$ cat src/rtl/gf16_pkg.sv
// rtl/gf16_pkg.sv - GF(16) field constants, code sizes and constant-multiply helper
package gf16_pkg;

  localparam int SYM_W = 4;
  localparam int N     = 15;
  localparam int K     = 11;
  localparam int NSYN  = 4;

  localparam logic [4:0] GF_POLY = 5'b10011;

  typedef logic [SYM_W-1:0] sym_t;

  typedef enum logic [2:0] {
    SEQ_IDLE,
    SEQ_OUT1,
    SEQ_OUT2,
    SEQ_OUT3,
    SEQ_OUT4
  } seq_state_t;

  // Repeated multiply by alpha; with a constant p this unrolls to a pure XOR network.
  function automatic sym_t gf_mul_alpha_pow(input sym_t sym, input int p);
    sym_t r;
    r = sym;
    for (int i = 0; i < p; i++) begin
      r = {r[SYM_W-2:0], 1'b0} ^ (r[SYM_W-1] ? GF_POLY[SYM_W-1:0] : '0);
    end
    return r;
  endfunction

endpackage

$ cat src/rtl/gf16_const_mul.sv
// rtl/gf16_const_mul.sv - combinational multiply of a GF(16) symbol by alpha^P
module gf16_const_mul
  import gf16_pkg::*;
#(
  parameter int P = 1
) (
  input  logic [SYM_W-1:0] sym,
  output logic [SYM_W-1:0] prod
);

  assign prod = gf_mul_alpha_pow(sym, P);

endmodule

$ cat src/rtl/rs_syndrome.sv
// rtl/rs_syndrome.sv - RS(15,11) syndrome accumulators with serial S1..S4 output sequencer
module rs_syndrome
  import gf16_pkg::*;
(
  input  logic             CLK,
  input  logic             RESET,
  input  logic [SYM_W-1:0] IN_SERIAL,
  input  logic [NSYN-1:0]  CONTROL,
  output logic [SYM_W-1:0] OUT_SERIAL
);

  sym_t       acc     [NSYN];
  sym_t       acc_mul [NSYN];
  sym_t       syn_q   [1:NSYN-1];
  sym_t       out_q;
  sym_t       out_next;
  seq_state_t state_q;
  seq_state_t next_state;
  logic       capture;

  assign capture    = (CONTROL == '0);
  assign OUT_SERIAL = out_q;

  for (genvar g = 0; g < NSYN; g++) begin : g_mul
    gf16_const_mul #(.P(g + 1)) u_mul (
      .sym  (acc[g]),
      .prod (acc_mul[g])
    );
  end

  // acc[j] evaluates the received polynomial at alpha^(j+1) by Horner's rule.
  always_ff @(posedge CLK or negedge RESET) begin
    if (!RESET) begin
      for (int j = 0; j < NSYN; j++) acc[j] <= '0;
    end else begin
      for (int j = 0; j < NSYN; j++) begin
        acc[j] <= CONTROL[j] ? (acc_mul[j] ^ IN_SERIAL) : IN_SERIAL;
      end
    end
  end

  // S1 goes straight to out_q on capture; S2..S4 wait here for their slot.
  always_ff @(posedge CLK or negedge RESET) begin
    if (!RESET) begin
      for (int j = 1; j < NSYN; j++) syn_q[j] <= '0;
    end else if (capture) begin
      for (int j = 1; j < NSYN; j++) syn_q[j] <= acc[j];
    end
  end

  always_ff @(posedge CLK or negedge RESET) begin
    if (!RESET) begin
      state_q <= SEQ_IDLE;
      out_q   <= '0;
    end else begin
      state_q <= next_state;
      out_q   <= out_next;
    end
  end

  always_comb begin
    next_state = state_q;
    out_next   = '0;
    if (capture) begin
      next_state = SEQ_OUT1;
      out_next   = acc[0];
    end else begin
      case (state_q)
        SEQ_OUT1: begin
          next_state = SEQ_OUT2;
          out_next   = syn_q[1];
        end
        SEQ_OUT2: begin
          next_state = SEQ_OUT3;
          out_next   = syn_q[2];
        end
        SEQ_OUT3: begin
          next_state = SEQ_OUT4;
          out_next   = syn_q[3];
        end
        default: next_state = SEQ_IDLE;
      endcase
    end
  end

endmodule

$ cat config.mk
export PLATFORM = ihp-sg13g2
export DESIGN_NAME = rs_syndrome
export DESIGN_NICKNAME = d
export VERILOG_FILES = /design/src/rtl/gf16_pkg.sv /design/src/rtl/gf16_const_mul.sv /design/src/rtl/rs_syndrome.sv
export SDC_FILE = /design/constraint.sdc
export NUM_CORES = 1
export LEC_CHECK = 0
export BUFFER_PORTS_ARGS = -buffer_cell sg13g2_buf_2
export CORE_MARGIN = 20
export CORE_UTILIZATION = 50
export CTS_CLUSTER_DIAMETER = 80
export DETAILED_ROUTE_END_ITERATION = 10
export GPL_ROUTABILITY_DRIVEN = 0
export PLACE_DENSITY = 0.78
export SYNTH_ARGS = -nofsm -noshare
export SYNTH_HDL_FRONTEND = slang
export SYNTH_SLANG_ARGS = --single-unit
$ cat constraint.sdc
create_clock -name CLK -period 1.4 [get_ports CLK]
set_input_delay 0.35 -clock CLK [delete_from_list [all_inputs] [get_ports CLK]]
set_output_delay 0.35 -clock CLK [all_outputs]
set_load 0.05 [all_outputs]
# After elaboration in Yosys (flattened, before gate mapping)
# Cells that the tools add are included.
[classes]
bitwise = 14
eq_ne = 3
order_cmp = 0
n_mul = 0
shifts = 0
n_addsub = 0
n_mux = 18
n_reduce_logical = 1
div = 0
[op_table]
columns = ["op", "n"]
rows = [
  ["$xor 4x4->4", 14],
  ["$mux 2", 10],
  ["$mux 4", 5],
  ["$pmux 4 s3", 1],
  ["$pmux 3 s3", 1],
  ["$eq 3x2->1 const B", 2],
  ["$logic_not 4->1", 1],
  ["$eq 3x1->1 const B", 1],
  ["$mux 3", 1],
]
[totals]
ramBits = 0
rom_bits = 0
wordCells = 45
latch_bits = 0
regBits = 35
memories = 0

# Logic depth before layout (Yosys ltp)
# Gate-level depths: netlist of run 1.
[logic_depth]
ltp_word = 10
depth_mapped = 4
depth_no_buf = 3

# Cells and area by module
# From an unflattened synthesis of run 1, not the netlist that was laid out.
[hier_totals]
cells_unflattened = 127
hier_area_um2 = 2852.2
[modules_own_cells]
columns = ["mod", "n_inst", "cells_each", "area_each_um2"]
rows = [
  ["rs_syndrome", 1, 111, 2663.5],
  ["gf16_const_mul at g_mul[3].u_mul", 1, 4, 58.1],
  ["gf16_const_mul at g_mul[2].u_mul", 1, 4, 50.8],
  ["gf16_const_mul at g_mul[1].u_mul", 1, 4, 43.5],
  ["gf16_const_mul at g_mul[0].u_mul", 1, 4, 36.3],
]

# Least setup slack after synthesis of run 1
# OpenSTA, ideal clock, no wires.
[synth_timing]
kind = "input-to-reg"
start = "input port CONTROL[3]"
end = "register syn_q[7] (netlist name)"
slack_ns = 0.423
path_buffers = 1
setup_time_ns = 0.122
cell_stages = 3
arrival_ns = 0.855
cell_sequence = "nor4_2 > buf_2 > mux2_1"
[synth_between]
elab_chain_cells = 1
[synth_rtl]
columns = ["item", "line", "text"]
rows = [
  ["from (decl)", "rs_syndrome.sv:8", "input logic [NSYN-1:0] CONTROL,"],
  ["$logic_not 4->1", "rs_syndrome.sv:21", "assign capture = (CONTROL == '0);"],
  ["to (decl)", "rs_syndrome.sv:14", "sym_t syn_q [1:NSYN-1];"],
]
# Every way passes these cells.
# A chain may end at the register's enable or synchronous reset.

# Worst setup path after layout of run 1
[layout_timing]
start = "input port CONTROL[3]"
end = "register out_q[1], in the netlist OUT_SERIAL[1]"
[layout_between]
elab_chain_cells = 2
[layout_rtl]
columns = ["item", "line", "text"]
rows = [
  ["$logic_not 4->1", "rs_syndrome.sv:21", ""],
  ["$mux 4", "rs_syndrome.sv:64", "if (capture) begin"],
  ["via out_next[1]", "rs_syndrome.sv:16", "sym_t out_next;"],
  ["to (signal assigned)", "rs_syndrome.sv:57", "out_q <= out_next;"],
  ["to (decl)", "rs_syndrome.sv:15", "sym_t out_q;"],
]
# The timed path passes the listed nets, and every way through them passes these cells.

==> results.toml, run 1 <==
[sta]
clock_skew_ns = 0.00635
worst_pin_slew_ns = 0.225
period_needed_ns = 0.942
tns_ns = 0
whs_ns = 0.281
hold_viol = 0
maxSlewViolCount = 0
rsz0062_at_grt = "no"
clock.fmax_mhz = 1060
slew_headroom_pct = 91.0
finalSetupViolations = 0
drv_fanout = 0
post-route-period-util_pct = 67.3

[critical_path]
rrSetupSlack_ns = 0.51
crit_path_end_kind = "flip-flop"
cp.required_ns = 1.50
critPathKind = "in2reg"
reg2regPathDepth = 4
r2r_start = "state_q[1]"
startpoint_type = "input pin"
cp.arrival_ns = 1.04
rr_endpoint = "OUT_SERIAL[0]"
cp_max_fo = 6

[cells_and_area]
area_growth_pct = 10.8
instances_no_fill = 156
final_common_cell = "dfrbpq_1"
layout.nets = 163
layout_common_cells = "35 x dfrbpq_1, 19 x nand2_1, 17 x xnor2_1, 17 x mux2_1, 14 x buf_2"
fill_cells = 275
n_antenna_cell = 0
layout-drive-gt1-share_pct = 15.4

[grt]
antenna_found_initial = 0
grt_pass1_wl_um = 6180
first_global_vias = 978
grt_max_degree = 9
grt.overflow.total = 0
gr-usage-all-layers_pct = 4.69

[die]
fp.dieW_um = 115
num_rows = 19
fp.dieArea_mm2 = 0.0132
design.portCount = 14
start_util_pct = 52.4
coreArea_mm2 = 0.00534
nWellTaps = 0
dieHeight_um = 115

[synthesis]
netlist_area_mm2 = 0.00280
syn_avg_cell_area_um2 = 22.8
yosysWarningCount = 1
synth.net_count = 133
synth.distinct_cells = 16
seq_area_frac_synth_pct = 61.2
syn_inst = 123
synthFlopType = "dfrbpq_1"
ys_ff_latch = 35

[placement]
place_inst = 142
dp.final_hpwl_um = 2880
portBuffers = 13

[outcome]
outcome = "completed"

[routing]
first_pass_iters = 4
wl_per_cell_um = 24.7
via_per_inst = 5.87
drc = 0
drtIter0Drc = 38
totalWireLength_um = 3860
antenna_left = 0
via_count = 915

[clocking]
worstSkewPairLatency_ns = 0.22
cts-root-buf = "buf_4"
path_clk_slew_ns = 0.04
cts_tree = "built"
postCtsHoldBufs = 0
post-cts-setup-buffers = 0
cts_max_path_buffers = 2
cts_sinks = 35
cts_buffers = 9
cts_resized = 0
h-tree-depth = 3

[power_and_ir_drop]
leakage_uw = 0.158
power.internal_uw = 2540
clkPwrFrac_pct = 14.7
p_per_area_mw_per_mm2 = 1050
combPwrFrac_pct = 21.9
sw_frac_of_total_pct = 22.4
irDropWorstVdd_mv = 4.52
power.switching_uw = 732
power_uw = 3270
p_seq_share_pct = 63.4

[job]
maxCapViolCount = 0

[worst_hold_path]
hp-start = "state_q[2]"
hold_end = "state_q[1]"
hold_class = "reg2reg"
whs_path_depth = 1
worst max-delay path by stage:
stage / startpoint / slack [ns] / endpoint / cells past startpoint
final: CONTROL[3] / 0.46 / OUT_SERIAL[1] / 5
after global routing: CONTROL[3] / 0.40 / OUT_SERIAL[1] / 5
after CTS: CONTROL[3] / 0.46 / OUT_SERIAL[1] / 5
after detailed placement: CONTROL[3] / 0.23 / OUT_SERIAL[0] / 5
after global placement: CONTROL[3] / 0.27 / OUT_SERIAL[1] / 5
after floorplan: CONTROL[3] / 0.42 / syn_q[7] / 3
routing by layer:
metal | GRT usage, % | vias to the layer above | wire length, um
Metal2 | 11.1 | 402 | 1970
Metal5 | 0 | - | 0
Metal3 | 8.00 | 14 | 1850
Metal4 | 0 | 0 | 37
Metal1 | - | 499 | -
worst max-delay path, stage by stage:
cell and delay, ns:
buf_2 0.09, nor4_2 0.21, buf_1 0.16, or2_1 0.14
o21ai_1 0.08
cell families after synthesis:
logic type,share of synthesized area [%]
buffers and inverters,2.14
XOR/XNOR,13.5
flip-flops,61.2
multiplexers,11.0
AO/OA/AOI/OAI,3.17
AND/OR/NAND/NOR,8.94
metrics by stage:
stage	worst slack [ns]	utilization, %	cell area [um2]
global placement	0.272	55.1	2940
CTS	0.460	58.0	3100
finish	0.458	58.0	3100
floorplan	0.423	-	2800
global route	0.402	58.0	3100
detailed placement	0.227	55.1	2940
power by group through the flow:
stage	sequential (uW)	clock, uW	combinational, uW
finish	2070	480	716
detailed placement	2100	0	706
floorplan	2080	0	530
global route	2120	532	773
global placement	2090	0	689
CTS	2080	491	717
area by class of cell:
class / instances / area (um2) / share of cell area (%)
flip-flops and latches: 35 / 1710 / 55.3
clock buffers: 9 / 131 / 4.21
clock inverters: 5 / 27.2 / 0.878
inverters: 2 / 10.9 / 0.351
multi-input cells: 82 / 1030 / 33.1
repair buffers: 23 / 192 / 6.20
cells in the mapped netlist, types with 2 or more instances:
| cell | count | area (um2) |
|---|---|---|
| a22oi_1 | 4 | 43.4 |
| buf_2 | 2 | 18.1 |
| dfrbpq_1 | 35 | 1710 |
| inv_1 | 2 | 10.9 |
| mux2_1 | 17 | 308 |
| nand2_1 | 19 | 138 |
| nand2b_1 | 2 | 18.1 |
| nor2b_1 | 5 | 45.4 |
| nor3_1 | 2 | 18.1 |
| o21ai_1 | 5 | 45.4 |
| xnor2_1 | 17 | 247 |
| xor2_1 | 9 | 131 |
sequential cells by signal (all words and copies together), names as in the netlist:
register,flops
state_q,3
syn_q,12
OUT_SERIAL,4
acc,16
Power figures use the tool's default switching activity.
==> inputs of run 2 (changes only) <==
Settings changed: ABC_AREA set to 1.
Clock period 1.4 ns to 1 ns, I/O delays scaled along.
==> results.toml, run 2 <==
[critical_path]
cpMaxStageDelayCell = "dfrbpq_1"
crit_path_end_kind = "flip-flop"
cp.required_ns = 1.10
critical_path.cell_chain = "inv_1, nor2_2, nand3_1, nor2b_1, nor2b_1, nand2_1"
worst_path_most_repeated_cell = "nor2b_1"
cp_max_fo = 4
cp.arrival_ns = 0.90
critPathKind = "reg2reg"
reg2regPathDepth = 6
startpoint_type = "flip-flop"
slowest_delay_ns = 0.20

[synthesis]
synthMostInstantiatedCell = "dfrbpq_1"
ys_ff_latch = 35
synth_top_area_share_pct = 59.5
yosysWarningCount = 1
yosys-top-cells-count = "35 x dfrbpq_1, 34 x nand2_1, 16 x o21ai_1"
synth.net_count = 167
syn_inst = 157
synthFlopType = "dfrbpq_1"
netlist_area_mm2 = 0.00288
yosysTopAreaCell = "dfrbpq_1"
syn_avg_cell_area_um2 = 18.4
synth.distinct_cells = 17
seq_area_frac_synth_pct = 59.5
netlist_top_cells_area = "dfrbpq_1 59%, nand2_1 8.6%, xnor2_1 7.6%"

[power_and_ir_drop]
irDropWorstVdd_mv = 9.59
leakage_uw = 0.159
power_uw = 4120
p_per_area_mw_per_mm2 = 1280

[sta]
tns_ns = 0
slew_headroom_pct = 91.1
rsz0062_at_grt = "no"
hold_viol = 0
period_needed_ns = 0.800
post-route-period-util_pct = 80.0
finalSetupViolations = 0
clock_skew_ns = 0.00513
clock.fmax_mhz = 1250
drv_fanout = 0
worst_pin_slew_ns = 0.223
maxSlewViolCount = 0

[clocking]
cts_tree = "built"
path_clk_slew_ns = 0.04
post-cts-setup-buffers = 0
cts_max_path_buffers = 2
cts_buffers = 9
worstSkewPairLatency_ns = 0.22
cts_resized = 0
h-tree-depth = 3
cts_sinks = 35
postCtsHoldBufs = 0
cts-root-buf = "buf_4"

[routing]
first_pass_iters = 4
drtIter0Drc = 53
via_count = 1094
drc = 0
via_per_inst = 5.76
totalWireLength_um = 4110
wl_per_cell_um = 21.6
antenna_left = 0

[die]
design.portCount = 14
coreArea_mm2 = 0.00541
fp.dieW_um = 116
dieHeight_um = 116
fp.dieArea_mm2 = 0.0134
start_util_pct = 53.3
nWellTaps = 0
num_rows = 19

[grt]
grt_pass1_wl_um = 6900
gr-usage-all-layers_pct = 4.67
antenna_found_initial = 0
first_global_vias = 1173
grt_max_degree = 9
grt.overflow.total = 0

[placement]
place_inst = 176
placed_area_mm2 = 0.00305
portBuffers = 13
dp.final_hpwl_um = 3270

[cells_and_area]
n_antenna_cell = 0
area_growth_pct = 11.3
largest_register_ffs = 16
layout.nets = 197
final_common_cell = "dfrbpq_1"
regMostFlops = "acc"
layout-drive-gt1-share_pct = 16.3
layout_common_cells = "35 x dfrbpq_1, 34 x nand2_1, 20 x inv_1"
instances_no_fill = 190
design_area_mm2 = 0.00321

[worst_hold_path]
hold_class = "in2reg"
whs_path_depth = 2

[job]
maxCapViolCount = 0

[outcome]
outcome = "completed"
[run 2: power by group]
group | internal (uW) | switching [uW]
sequential | 2480 | 187
clock | 344 | 313
combinational | 330 | 460
total | 3160 | 960
[run 2: final timing paths]
| kind | start | to | slack, ns |
|---|---|---|---|
| min in group asynchronous | RESET | acc[15] | 0.25 |
| max in group asynchronous | RESET | acc[4] | 0.45 |
| worst max register to register | state_q[1] | OUT_SERIAL[2] | 0.20 |
| worst max-delay path | state_q[1] | OUT_SERIAL[2] | 0.20 |
| worst min-delay path | IN_SERIAL[2] | acc[10] | 0.22 |
| worst min register to register | syn_q[1] | syn_q[1] | 0.29 |
[run 2: critical path, delay by kind of cell (launching register included)]
| kind | cells | cell delay (ns) |
|---|---|---|
| DFF | 1 | 0.20 |
| buffers and inverters | 1 | 0.04 |
| and+or+nand+nor | 5 | 0.45 |
[run 2: cells by family after synthesis]
kind of cell           synth area share [%]
flip-flops                             59.5
AO/OA/AOI/OAI                          7.55
AND/OR/NAND/NOR                        16.5
buffers and inverters                  4.15
multiplexers                           3.78
XOR/XNOR                               8.56
[run 2: metal layers]
layer,global-route usage [%],wire [um],vias up
Metal3,7.22,1780,14
Metal4,0,42,0
Metal2,12.1,2290,487
Metal5,0,0,-
Metal1,-,-,593
[run 2: per-stage QoR]
step	setup slack, ns	util, %	hold WS [ns]
3_3_place_gp	0.114	56.4	0.283
2_1_floorplan	0.232	-	0.265
4_1_cts	0.200	59.3	0.221
6_report	0.200	59.3	0.225
5_1_grt	0.104	59.3	0.207
3_5_place_dp	0.0736	56.4	0.284
[run 2: layout make-up]
type | instances | area [um2]
timing repair buffer | 21 | 207
sequential | 35 | 1710
fill | 272 | 2200
clock inverter | 5 | 27.2
clock buffer | 9 | 131
inverter | 15 | 81.6
multi-input combinational | 105 | 1050
